===== src/rtl/mdu_pkg.sv =====
// rtl/mdu_pkg.sv - shared types and constants for the iterative multiply/divide unit
package mdu_pkg;

  typedef enum logic [1:0] {
    MUL  = 2'b00,
    MULU = 2'b01,
    DIV  = 2'b10,
    DIVU = 2'b11
  } mdu_op_t;

  typedef enum logic [1:0] {
    IDLE,
    RUN,
    FIX,
    DONE
  } mdu_state_t;

  localparam int MDU_ITERS = 32;

  // Divide-by-zero result: all-ones quotient, dividend passed through as remainder.
  localparam logic [31:0] MDU_DIV0_LO = 32'hFFFF_FFFF;
  // Result of any divide when the divider is compiled out.
  localparam logic [31:0] MDU_NODIV_RES = 32'h0000_0000;

endpackage


===== src/rtl/mdu_iter_if.sv =====
// rtl/mdu_iter_if.sv - request/result bundle between the control FSM and mdu_iter
interface mdu_iter_if #(
  parameter int WIDTH = 32
);

  logic             start;
  logic [1:0]       op;
  logic [WIDTH-1:0] a;
  logic [WIDTH-1:0] b;
  logic             busy;
  logic             done;
  logic [WIDTH-1:0] hi;
  logic [WIDTH-1:0] lo;

  modport master (output start, op, a, b, input busy, done, hi, lo);
  modport slave  (input start, op, a, b, output busy, done, hi, lo);

endinterface


===== src/rtl/mdu_signfix.sv =====
// rtl/mdu_signfix.sv - conditional two's-complement negation of a result pair
// wide_i negates the pair as one 2*WIDTH number (product); otherwise each half on its own flag.
module mdu_signfix #(
  parameter int WIDTH = 32
) (
  input  logic [2*WIDTH-1:0] pair_i,
  input  logic               wide_i,
  input  logic               neg_hi_i,
  input  logic               neg_lo_i,
  output logic [2*WIDTH-1:0] pair_o
);

  always_comb begin
    pair_o = pair_i;
    if (wide_i) begin
      if (neg_lo_i) pair_o = -pair_i;
    end else begin
      if (neg_hi_i) pair_o[2*WIDTH-1:WIDTH] = -pair_i[2*WIDTH-1:WIDTH];
      if (neg_lo_i) pair_o[WIDTH-1:0]       = -pair_i[WIDTH-1:0];
    end
  end

endmodule


===== src/rtl/mdu_iter.sv =====
// rtl/mdu_iter.sv - iterative 32-bit multiply/divide unit, one result bit per cycle
// Define MDU_DIV_EN to build the restoring divider; without it DIV/DIVU return zero in one cycle.
module mdu_iter
  import mdu_pkg::*;
#(
  parameter int WIDTH = 32
) (
  input  logic      clk,
  input  logic      rst,
  mdu_iter_if.slave bus
);

  localparam int W = WIDTH;

  mdu_state_t       state_q, state_d;
  mdu_op_t          op_q, op_d;
  logic [2*W-1:0]   acc_q, acc_d;
  logic [W-1:0]     opnd_q, opnd_d;
  logic             sgn_lo_q, sgn_lo_d;
  logic             sgn_hi_q, sgn_hi_d;
  logic [5:0]       cnt_q, cnt_d;
  logic [W-1:0]     hi_q, hi_d;
  logic [W-1:0]     lo_q, lo_d;

  mdu_op_t          op_in;
  logic             in_signed, in_div, accept, fix_wide;
  logic [W-1:0]     a_abs, b_abs;
  logic [W:0]       mul_sum;
  logic [2*W-1:0]   mul_next, fix_in, fix_out;

  assign op_in     = mdu_op_t'(bus.op);
  assign in_signed = (op_in == MUL) || (op_in == DIV);
  assign in_div    = (op_in == DIV) || (op_in == DIVU);
  assign a_abs     = (in_signed && bus.a[W-1]) ? -bus.a : bus.a;
  assign b_abs     = (in_signed && bus.b[W-1]) ? -bus.b : bus.b;
  assign accept    = bus.start && ((state_q == IDLE) || (state_q == DONE));
  assign fix_wide  = (op_q == MUL) || (op_q == MULU);

  // Shift-add: multiplier sits in acc low half and is consumed LSB first.
  assign mul_sum  = {1'b0, acc_q[2*W-1:W]} + {1'b0, opnd_q};
  assign mul_next = acc_q[0] ? {mul_sum, acc_q[W-1:1]}
                             : {1'b0, acc_q[2*W-1:W], acc_q[W-1:1]};

`ifdef MDU_DIV_EN
  logic [W:0] rem_q, rem_d, div_trial;
  logic       div_ge, unused_rem_msb;

  // Restoring step: dividend bits shift out of acc low half, quotient bits shift in.
  assign div_trial      = {rem_q[W-1:0], acc_q[W-1]};
  assign div_ge         = div_trial >= {1'b0, opnd_q};
  assign fix_in         = fix_wide ? acc_q : {rem_q[W-1:0], acc_q[W-1:0]};
  assign unused_rem_msb = rem_q[W];
`else
  assign fix_in = acc_q;
`endif

  mdu_signfix #(.WIDTH(W)) u_signfix (
    .pair_i   (fix_in),
    .wide_i   (fix_wide),
    .neg_hi_i (sgn_hi_q),
    .neg_lo_i (sgn_lo_q),
    .pair_o   (fix_out)
  );

  always_comb begin
    state_d  = state_q;
    op_d     = op_q;
    acc_d    = acc_q;
    opnd_d   = opnd_q;
    sgn_lo_d = sgn_lo_q;
    sgn_hi_d = sgn_hi_q;
    cnt_d    = cnt_q;
    hi_d     = hi_q;
    lo_d     = lo_q;
`ifdef MDU_DIV_EN
    rem_d    = rem_q;
`endif
    case (state_q)
      IDLE, DONE: begin
        state_d = IDLE;
        if (accept) begin
          op_d     = op_in;
          acc_d    = {{W{1'b0}}, a_abs};
          opnd_d   = b_abs;
          sgn_lo_d = in_signed && (bus.a[W-1] ^ bus.b[W-1]);
          sgn_hi_d = in_signed && bus.a[W-1];
          cnt_d    = '0;
          state_d  = RUN;
`ifdef MDU_DIV_EN
          rem_d    = '0;
          if (in_div && (bus.b == '0)) begin
            hi_d    = bus.a;
            lo_d    = MDU_DIV0_LO;
            state_d = DONE;
          end
`else
          if (in_div) begin
            hi_d    = MDU_NODIV_RES;
            lo_d    = MDU_NODIV_RES;
            state_d = DONE;
          end
`endif
        end
      end
      RUN: begin
        cnt_d = cnt_q + 6'd1;
`ifdef MDU_DIV_EN
        if (!fix_wide) begin
          rem_d = div_ge ? (div_trial - {1'b0, opnd_q}) : div_trial;
          acc_d = {acc_q[2*W-1:W], acc_q[W-2:0], div_ge};
        end else begin
          acc_d = mul_next;
        end
`else
        acc_d = mul_next;
`endif
        if (cnt_q == 6'(MDU_ITERS - 1)) state_d = FIX;
      end
      FIX: begin
        hi_d    = fix_out[2*W-1:W];
        lo_d    = fix_out[W-1:0];
        state_d = DONE;
      end
      default: state_d = IDLE;
    endcase
  end

  always_ff @(posedge clk) begin
    if (rst) begin
      state_q  <= IDLE;
      op_q     <= MUL;
      acc_q    <= '0;
      opnd_q   <= '0;
      sgn_lo_q <= 1'b0;
      sgn_hi_q <= 1'b0;
      cnt_q    <= '0;
      hi_q     <= '0;
      lo_q     <= '0;
`ifdef MDU_DIV_EN
      rem_q    <= '0;
`endif
    end else begin
      state_q  <= state_d;
      op_q     <= op_d;
      acc_q    <= acc_d;
      opnd_q   <= opnd_d;
      sgn_lo_q <= sgn_lo_d;
      sgn_hi_q <= sgn_hi_d;
      cnt_q    <= cnt_d;
      hi_q     <= hi_d;
      lo_q     <= lo_d;
`ifdef MDU_DIV_EN
      rem_q    <= rem_d;
`endif
    end
  end

  assign bus.busy = (state_q == RUN) || (state_q == FIX);
  assign bus.done = (state_q == DONE);
  assign bus.hi   = hi_q;
  assign bus.lo   = lo_q;

endmodule

===== src/flat_wrapper.sv =====
// flat-port wrapper written by rule: the top's interface ports become plain ports
module mdu_iter_flat import mdu_pkg::*;
#(
  parameter int WIDTH = 32
)
  (clk, rst, bus_start, bus_op, bus_a, bus_b, bus_busy, bus_done, bus_hi, bus_lo);
  mdu_iter_if #(.WIDTH(WIDTH)) bus_i ();
  input  logic clk;
  input  logic rst;
  input wire logic [$bits(bus_i.start)-1:0] bus_start;
  input wire logic [$bits(bus_i.op)-1:0] bus_op;
  input wire logic [$bits(bus_i.a)-1:0] bus_a;
  input wire logic [$bits(bus_i.b)-1:0] bus_b;
  output wire logic [$bits(bus_i.busy)-1:0] bus_busy;
  output wire logic [$bits(bus_i.done)-1:0] bus_done;
  output wire logic [$bits(bus_i.hi)-1:0] bus_hi;
  output wire logic [$bits(bus_i.lo)-1:0] bus_lo;
  assign bus_i.start = bus_start;
  assign bus_i.op = bus_op;
  assign bus_i.a = bus_a;
  assign bus_i.b = bus_b;
  assign bus_busy = bus_i.busy;
  assign bus_done = bus_i.done;
  assign bus_hi = bus_i.hi;
  assign bus_lo = bus_i.lo;
  mdu_iter #(.WIDTH(WIDTH)) u_core (.clk(clk), .rst(rst), .bus(bus_i));
endmodule

===== config.mk =====
export PLATFORM = ihp-sg13g2
export DESIGN_NAME = mdu_iter_flat
export DESIGN_NICKNAME = d
export VERILOG_FILES = /design/src/rtl/mdu_pkg.sv /design/src/rtl/mdu_iter_if.sv /design/src/rtl/mdu_signfix.sv /design/src/rtl/mdu_iter.sv /design/src/flat_wrapper.sv
export SDC_FILE = /design/constraint.sdc
export NUM_CORES = 1
export LEC_CHECK = 0
export ABC_AREA = 1
export BUFFER_PORTS_ARGS = -buffer_cell sg13g2_buf_2
export CAP_MARGIN = 30
export CORE_AREA = 30 30 248 251
export DETAILED_ROUTE_END_ITERATION = 6
export DIE_AREA = 0 0 278 281
export REMOVE_ABC_BUFFERS = 1
export SETUP_SLACK_MARGIN = 0.15
export SLEW_MARGIN = 5
export SYNTH_ARGS = -nofsm -noshare
export SYNTH_HDL_FRONTEND = slang
export SYNTH_SLANG_ARGS = --single-unit

===== constraint.sdc =====
create_clock -name clk -period 3.7 [get_ports clk]
set_clock_uncertainty 0.05 [all_clocks]
set_input_delay 0.74 -clock clk [delete_from_list [all_inputs] [get_ports clk]]
set_output_delay 0.74 -clock clk [all_outputs]
set_load 0.03 [all_outputs]

==> impl_metrics.ini, run 1 <==
[placement]
place_ws_ns = -0.1992
gp_routability_congestion = 0.5166
dpl.hpwl_um = 39400
dpl-instance-area_um2 = 24020
port_buffers = 134

[die]
die_w_um = 278
dieHeight_um = 281
num_rows = 58
start_util_pct = 44.20
coreArea_um2 = 47670
io_pins = 135
die_area_um2 = 78120
tap-cell-count = 0

[power_and_ir_drop]
vdd_ir_drop_max_uv = 6837
swShare_pct = 25.34
leakage_nw = 1444
power.density_nw_per_um2 = 227.4
clock_power_share_pct = 32.4
p_seq_share_pct = 47.3
internal-power_mw = 4.449
p_total_mw = 5.961
p_switching_mw = 1.510
pwr-share-comb_pct = 20.3

[cts]
clockRootBuffer = buf_8
cts_sinks = 171
cts_tree = built
clk_pin_slew_worst_paths_ns = 0.03
clk_path_buf_depth = 3
numCtsBuffers = 49
htree_levels = 5
clk_latency_ns = 0.38

[setup_path]
reg2regPathDepth = 40
crit_type = register to register
worstPathMaxFanout = 6
cp_data_arrival_time_ns = 3.74
critPathMaxStageDelay_ns = 0.19
crit_top_cell = nor2_2
required_ns = 3.89
start_kind = register
cp_slowest_cell = dfrbpq_2
worstSetupEndpointType = register

[global_route]
grt_max_degree = 17
antenna_found_initial = 0
grt_pass1_vias = 11860
grt_overflow = 0
track_usage_pct = 8.176
grt_pass1_wl_um = 76740

[synthesis]
synth-seq-cells = 171
syn_inst = 1678
ys.flop_type = dfrbpq_1
yosys_warnings = 1
yosysUniqueCellTypes = 30
synth_top_area_cell = dfrbpq_1
avgSynthCellArea_um2 = 12.56
synthesis.area_um2 = 21070
synth_seq_area_share_pct = 39.75
netlist.area_leader.share_pct = 39.75
ys_top_cells_by_area = dfrbpq_1 40%, a21oi_1 12%, nand2_1 12%

[final_layout]
drive_gt1_share_pct = 13.11
fin_area_um2 = 26210
final_nets = 2218
n_antenna_cell = 0
synthToLayoutAreaGrowth_pct = 24.37
num-fill-cells = 2848

[sta]
hold_viol_final = 0
relSlewSlack_pct = 84.06
drv_slew = 0
layout_worst_path_cycle_share_pct = 96.08
whs_ns = 0.2434
rsz0062_at_grt = yes
worst_pin_slew_ns = 0.3996
fmax_ghz = 0.2813
min_period_ns = 3.555
setup_slack_ns = 0.1449
finalSetupViolations = 0
drv_fanout = 1
setup_tns_ns = 0

[detailed_routing]
first_iter_violations = 542
wl_per_cell_um = 22.92
num_vias = 12000
drc_errors = 0
wl_metal4_um = 1695
ant_nets = 0
highest_layer = Metal5
viasPerCell = 5.561
drt_wl_total_um = 49470
wl_metal2_um = 26410
dr.pass1.iters = 4
wl_metal3_um = 21340

[worst_hold_path]
hp-class = register to register
hold_path_depth = 2

[run_status]
status = complete, but fails checks
failed_checks = max-fanout violations

[flow_run]
maxCapViolCount = 0
[worst paths after layout]
| check | startpoint | to | slack, ns |
|---|---|---|---|
| setup / recovery | u_core.acc_q[1] | u_core.bus.hi[31] | 0.14 |
| setup reg to reg | u_core.acc_q[1] | u_core.bus.hi[31] | 0.14 |
| hold reg to reg | u_core.cnt_q[4] | u_core.cnt_q[4] | 0.24 |
| hold / removal | u_core.cnt_q[4] | u_core.cnt_q[4] | 0.24 |
[power groups by stage]
| stage | clock, mW | sequential, mW | combinational (mW) |
|---|---|---|---|
| finish | 1.93 | 2.82 | 1.21 |
| floorplan | 0 | 2.86 | 0.694 |
| CTS | 1.96 | 2.82 | 1.13 |
| detailed placement | 0 | 2.84 | 1.12 |
| global route | 2.04 | 2.84 | 1.35 |
| global placement | 0 | 2.84 | 1.10 |
[layout by cell type (no fill, tap or decap)]
cell      count
nand2b_1     31
nor4_1        6
and2_1        1
nand3_1      90
a21oi_2      14
nand3b_1     41
nand2_2      27
a21o_1       17
o21ai_1     163
nor2_1      121
buf_4         1
nand2b_2      1
a221oi_1      1
dfrbpq_1    168
buf_8        36
nand4_1       5
buf_16       16
nor4_2        1
or2_1         1
nor3_1       11
nor2b_1      14
a22oi_1       4
tiehi       171
xor2_1       15
inv_2         5
a21oi_1     271
inv_1       173
xnor2_1      45
buf_2       142
dfrbpq_2      3
nand2_1     320
buf_1       204
nor2_2       32
and3_1        2
nor3_2        3
nor2b_2       2
[per-layer routing]
metal / track usage [%] / vias to the layer above
Metal1: - / 6411
Metal2: 20.41 / 5285
Metal3: 12.82 / 303
Metal4: 0.2003 / 2
Metal5: 0 / -
[final cells by class]
| cell class | count | area, um2 | share of cell area, % |
|---|---|---|---|
| repair buffers | 350 | 2854 | 10.89 |
| clock buffers | 49 | 1504 | 5.739 |
| clock inverters | 11 | 59.88 | 0.2285 |
| multi-input cells | 1239 | 11250 | 42.92 |
| tie cells | 171 | 1241 | 4.736 |
| flip-flops and latches | 171 | 8383 | 31.99 |
| inverters | 167 | 918.1 | 3.503 |
[flip-flops by register name (all words and copies together) (netlist names)]
signal	flops
u_core.cnt_q	6
u_core.acc_q	64
u_core.sgn_lo_q	1
u_core.sgn_hi_q	1
u_core.op_q	1
u_core.bus.lo	32
u_core.bus.hi	32
u_core.opnd_q	32
u_core.state_q	2
[per-stage QoR]
step / std cells / utilization (%)
3_3_place_gp: 2054 / 50.39
6_report: 2158 / 54.97
3_5_place_dp: 2054 / 50.39
2_1_floorplan: 1748 / -
4_1_cts: 2121 / 53.78
5_1_grt: 2158 / 54.97
[repair_timing]
action,CTS,global route
setup endpoints to repair,11,43
pin swaps,4,32
gates resized for setup,0,62
cloned,0,0
hold buffers,0,0
setup buffers,7,37
[critical path: cells and delay by family, from the launching register on]
kind                   cells  cell delay [ns]
AO/OA/AOI/OAI              1             0.11
AND/OR/NAND/NOR           34             2.78
buffers and inverters      5             0.28
flip-flops                 1             0.19
[synth_stat cells (7+ instances only)]
master	instances
nand2_1	336
xnor2_1	45
buf_1	97
inv_1	163
nor2_2	18
nand2b_1	32
nand3b_1	41
nor2_1	135
nor2b_1	15
a21o_1	17
nor3_1	14
nand3_1	90
dfrbpq_1	171
xor2_1	15
nand2_2	11
o21ai_1	163
a21oi_1	285
nor4_1	7
[cell families after synthesis]
| group | Yosys count | share of synthesized area (%) |
|---|---|---|
| xor+xnor | 60 | 4.133 |
| buf+inv | 267 | 7.913 |
| flops | 171 | 39.75 |
| other cells | 1 | 0.03444 |
| compound gates | 470 | 20.59 |
| simple gates | 709 | 27.58 |
Power figures use the tool's default switching activity.
==> inputs of run 2 (changes only) <==
==> constraint.sdc (replaced) <==
create_clock -name clk -period 4.5 [get_ports clk]
set_clock_uncertainty 0.05 [all_clocks]
set_input_delay 0.9 -clock clk [delete_from_list [all_inputs] [get_ports clk]]
set_output_delay 0.9 -clock clk [all_outputs]
set_load 0.03 [all_outputs]
==> impl_metrics.ini, run 2 (synthesis results as in run 1) <==
[run_status]
status = complete, but fails checks
failed_checks = max-fanout violations

[cts]
htree_levels = 5
clk_latency_ns = 0.38
numCtsBuffers = 49
clk_path_buf_depth = 3
clockRootBuffer = buf_8
cts_hold_buffers = 0
cts_tree = built
cts_sinks = 171
clk_pin_slew_worst_paths_ns = 0.03

[detailed_routing]
wl_metal3_um = 20850
wl_metal2_um = 25790
num_vias = 11730
wl_per_cell_um = 23.08
first_iter_violations = 581
drt_wl_total_um = 48140
wl_metal4_um = 1501
ant_nets = 0
dr.pass1.iters = 4
drc_errors = 0
viasPerCell = 5.625

[worst_hold_path]
hp-start = u_core.cnt_q[4]
hold_path_depth = 2
hp-class = register to register

[final_layout]
final_cell_mix = 335 x nand2_1, 285 x a21oi_1, 174 x inv_1, 171 x tiehi, 170 x dfrbpq_1
final_common_cell = nand2_1
final_nets = 2146
largest_reg_flops = 64
drive_gt1_share_pct = 10.59
num-fill-cells = 2874
final_cell_count_no_fill = 2086
regMostFlops = u_core.acc_q
n_antenna_cell = 0
synthToLayoutAreaGrowth_pct = 20.53

[sta]
rsz0062_at_grt = no
worst_pin_slew_ns = 0.4427
fmax_ghz = 0.2496
finalSetupViolations = 0
drv_slew = 0
setup_slack_ns = 0.4934
relSlewSlack_pct = 82.34
drv_fanout = 1
min_period_ns = 4.007
layout_worst_path_cycle_share_pct = 89.03
whs_ns = 0.2470
hold_viol_final = 0

[setup_path]
reg2regPathDepth = 39
r2r-start = u_core.acc_q[1]
crit_type = register to register
required_ns = 4.70
cp.depth = 39
startpoint = u_core.acc_q[1]
worstPathMaxFanout = 7
critPathMaxStageDelay_ns = 0.20
critPathBufInv = 4
worstSetupEndpointType = register
crit_top_cell = nor2_2
cp_data_arrival_time_ns = 4.21
critPathTopFamily = simple AND/OR/NAND/NOR gates
start_kind = register
cp_slowest_cell = dfrbpq_2

[power_and_ir_drop]
vdd_ir_drop_max_uv = 5571
clock_power_share_pct = 33.0
p_switching_mw = 1.222
swShare_pct = 25.22
internal-power_mw = 3.621
power.density_nw_per_um2 = 190.7
pwr-share-comb_pct = 19.1
p_seq_share_pct = 47.9
leakage_nw = 1491

[die]
io_pins = 135
die_area_um2 = 78120
dieHeight_um = 281
tap-cell-count = 0
coreArea_um2 = 47670
num_rows = 58
die_w_um = 278
start_util_pct = 44.20

[global_route]
track_usage_pct = 7.941
antenna_found_initial = 0
grt_max_degree = 17
grt_pass1_vias = 11540
grt_overflow = 0
grt_pass1_wl_um = 74400

[flow_run]
maxCapViolCount = 0

[placement]
place_ws_ns = 0.2630
port_buffers = 134
dp.cells = 2003
gp_routability_congestion = 0.5168
dpl.hpwl_um = 38720
[run 2: worst register-to-register path, delay by kind of cell, from the launching register on]
kind	cells	stage delay, ns
AOI/OAI and AO/OA	1	0.09
DFF	1	0.20
buffers and inverters	4	0.16
and+or+nand+nor	34	3.38
[run 2: worst paths after layout]
| check | to | slack (ns) |
|---|---|---|
| worst max register to register | u_core.bus.hi[29] | 0.49 |
| worst min-delay path | u_core.cnt_q[4] | 0.25 |
| worst max-delay path | u_core.bus.hi[29] | 0.49 |
| worst min register to register | u_core.cnt_q[4] | 0.25 |
[run 2: layout make-up]
class / count / area [um2] / area share (%)
Clock buffer: 49 / 1504 / 5.922
Clock inverter: 11 / 59.88 / 0.2357
Inverter: 167 / 916.3 / 3.608
Multi-Input combinational cell: 1239 / 11040 / 43.45
Sequential cell: 171 / 8379 / 32.99
Tie cell: 171 / 1241 / 4.886
Timing Repair Buffer: 278 / 2263 / 8.908
[run 2: power groups by stage]
stage | Clock, mW | Sequential (mW) | Combinational [mW]
floorplan | 0 | 2.35 | 0.571
global placement | 0 | 2.33 | 0.882
detailed placement | 0 | 2.34 | 0.899
CTS | 1.62 | 2.32 | 0.904
global route | 1.69 | 2.33 | 1.04
finish | 1.60 | 2.32 | 0.926
[run 2: routing by layer]
layer	track usage (%)	up-vias	part of all wire, %
Metal1	-	6267	-
Metal2	20.06	5204	54
Metal3	12.42	263	43
Metal4	0	0	3.1
Metal5	0	-	0
[run 2: per-stage QoR]
stage          area (um2)  power (mW)  TNS (ns)  util, %
2_1_floorplan       21560       2.920   -0.1872        -
3_3_place_gp        23650       3.216         0    49.61
3_5_place_dp        23650       3.237         0    49.61
4_1_cts             25210       4.839         0    52.89
5_1_grt             25400       5.054         0    53.28
6_report            25400       4.844         0    53.28
[run 2: timing repair]
| action | 4_1_cts | 5_1_grt |
|---|---|---|
| setup buffers | 0 | 23 |
| gates resized for setup | 0 | 4 |
| endpoints found under the setup margin | 0 | 23 |
==> inputs of run 3 (changes only) <==
==> constraint.sdc (replaced) <==
create_clock -name clk -period 4.1 [get_ports clk]
set_clock_uncertainty 0.05 [all_clocks]
set_input_delay 0.82 -clock clk [delete_from_list [all_inputs] [get_ports clk]]
set_output_delay 0.82 -clock clk [all_outputs]
set_load 0.03 [all_outputs]
==> impl_metrics.ini, run 3 (synthesis results as in run 1) <==
[run_status]
status = complete, but fails checks
failed_checks = max-fanout violations

[global_route]
grt_max_degree = 17
grt_overflow = 0
use_metal2_pct = 19.89
use_metal3_pct = 12.76
metal4_usage_pct = 0
grt_pass1_vias = 11640
antenna_found_initial = 0
track_usage_pct = 7.997
busiest_layer = Metal2
grt_pass1_wl_um = 75230

[cts]
clk_path_buf_depth = 3
cts_sinks = 171
clockRootBuffer = buf_8
cts_hold_buffers = 0
clk_pin_slew_worst_paths_ns = 0.03
cts_tree = built
numCtsBuffers = 49
htree_levels = 5
clk_latency_ns = 0.38

[sta]
finalSetupViolations = 0
setup_slack_ns = 0.1334
hold_viol_final = 0
rsz0062_at_grt = yes
setup_tns_ns = 0
relSlewSlack_pct = 81.34
layout_worst_path_cycle_share_pct = 96.75
min_period_ns = 3.967
fmax_ghz = 0.2521
worst_pin_slew_ns = 0.4678
drv_fanout = 1
drv_slew = 0

[die]
coreArea_um2 = 47670
die_area_um2 = 78120
start_util_pct = 44.20
dieHeight_um = 281
num_rows = 58
die_w_um = 278
io_pins = 135
tap-cell-count = 0

[setup_path]
cp_data_arrival_time_ns = 4.16
r2r_setup_slack_ns = 0.13
critPathMaxStageDelay_ns = 0.19
critPathBufInv = 26
cp_slowest_cell = dfrbpq_2
start_kind = register
worstPathMaxFanout = 3
reg2reg_to = u_core.bus.lo[20]
worstSetupEndpointType = register
crit_type = register to register
reg2regPathDepth = 46
critPathTopFamily = buffers and inverters
crit_top_cell = buf_1
r2r-start = u_core.acc_q[1]
required_ns = 4.30

[detailed_routing]
drt_wl_total_um = 49430
wl_per_cell_um = 23.17
dr.pass1.iters = 5
viasPerCell = 5.595
first_iter_violations = 555
num_vias = 11930
drc_errors = 0
ant_nets = 0

[power_and_ir_drop]
leakage_nw = 1462
vdd_ir_drop_max_uv = 4642
power.density_nw_per_um2 = 207.3
p_total_mw = 5.363

[placement]
dpl.hpwl_um = 38730
dp.cells = 2004
port_buffers = 134
gp_routability_congestion = 0.5155
place_ws_ns = -0.03685

[final_layout]
num-fill-cells = 2840
final_common_cell = nand2_1
n_antenna_cell = 0
final_cell_mix = 325 x nand2_1, 282 x a21oi_1, 187 x buf_1, 173 x inv_1, 171 x tiehi
final_nets = 2193
final_cell_count_no_fill = 2133
drive_gt1_share_pct = 11.72
synthToLayoutAreaGrowth_pct = 22.77
fin_util_pct = 54.27
largest_reg_flops = 64
regMostFlops = u_core.acc_q

[worst_hold_path]
whs_endpoint = u_core.bus.hi[31]
hp-start = u_core.bus.hi[31]
hp-class = register to register
hold_path_depth = 2

[flow_run]
maxCapViolCount = 0
## run 3: cell count changes in the layout (fill, tap and decap cells not counted), moves of 2 or more
cell,change
nor3_1,-3
nand2_1,-10
nor2_2,+7
a21oi_2,+3
a21oi_1,-3
nand2_2,+10
buf_1,+44
buf_2,+2
nor3_2,+3
nor2_1,-7
## run 3: area by class of cell
cell class	count	area, um2	share of cell area (%)
multi-input combinational	1239	11140	43.08
sequential	171	8379	32.39
timing repair buffer	325	2624	10.14
clock buffer	49	1504	5.814
tie	171	1241	4.797
inverter	167	918.1	3.549
clock inverter	11	59.88	0.2314
## run 3: per-layer routing
layer   wire length [um]  share of wire [%]  up-vias
Metal5                17              0.034        -
Metal4              1444                2.9        2
Metal3             21370                 43      267
Metal2             26600                 54     5310
Metal1                 -                  -     6355
## run 3: timing repair
action,in CTS,in global routing
gates resized for setup,0,35
setup endpoints to repair,0,41
setup buffers,0,69
hold endpoints to repair,0,0
## run 3: worst max-delay path by stage
stage | startpoint | endpoint | slack [ns] | depth (start not counted)
global placement | bus_b[0] | u_core.opnd_q[31] | 0.05 | 30
floorplan | u_core.state_q[0] | u_core.acc_q[29] | -0.44 | 9
global route | u_core.acc_q[1] | u_core.bus.lo[20] | -0.08 | 46
detailed placement | bus_b[0] | u_core.opnd_q[31] | -0.04 | 30
finish | u_core.acc_q[1] | u_core.bus.lo[20] | 0.13 | 46
CTS | u_core.acc_q[1] | u_core.bus.hi[16] | 0.16 | 40
## run 3: worst min-delay path, cell delays in order (launching register included)
cell and delay [ns]:
dfrbpq_1 0.17, nand2_1 0.04, a21oi_1 0.05
## run 3: per-stage QoR
step / instance area [um2] / hold WS, ns
after global routing: 25870 / 0.2608
final: 25870 / 0.2490
after floorplan: 21560 / 0.2146
after detailed placement: 23660 / 0.2400
after CTS: 25220 / 0.2478
after global placement: 23660 / 0.2263
## run 3: power breakdown
part           internal (mW)  total [mW]  switching [mW]
sequential              2.46        2.55          0.0843
combinational          0.377        1.07           0.692
clock                   1.17        1.75           0.581
total                   4.00        5.36            1.36
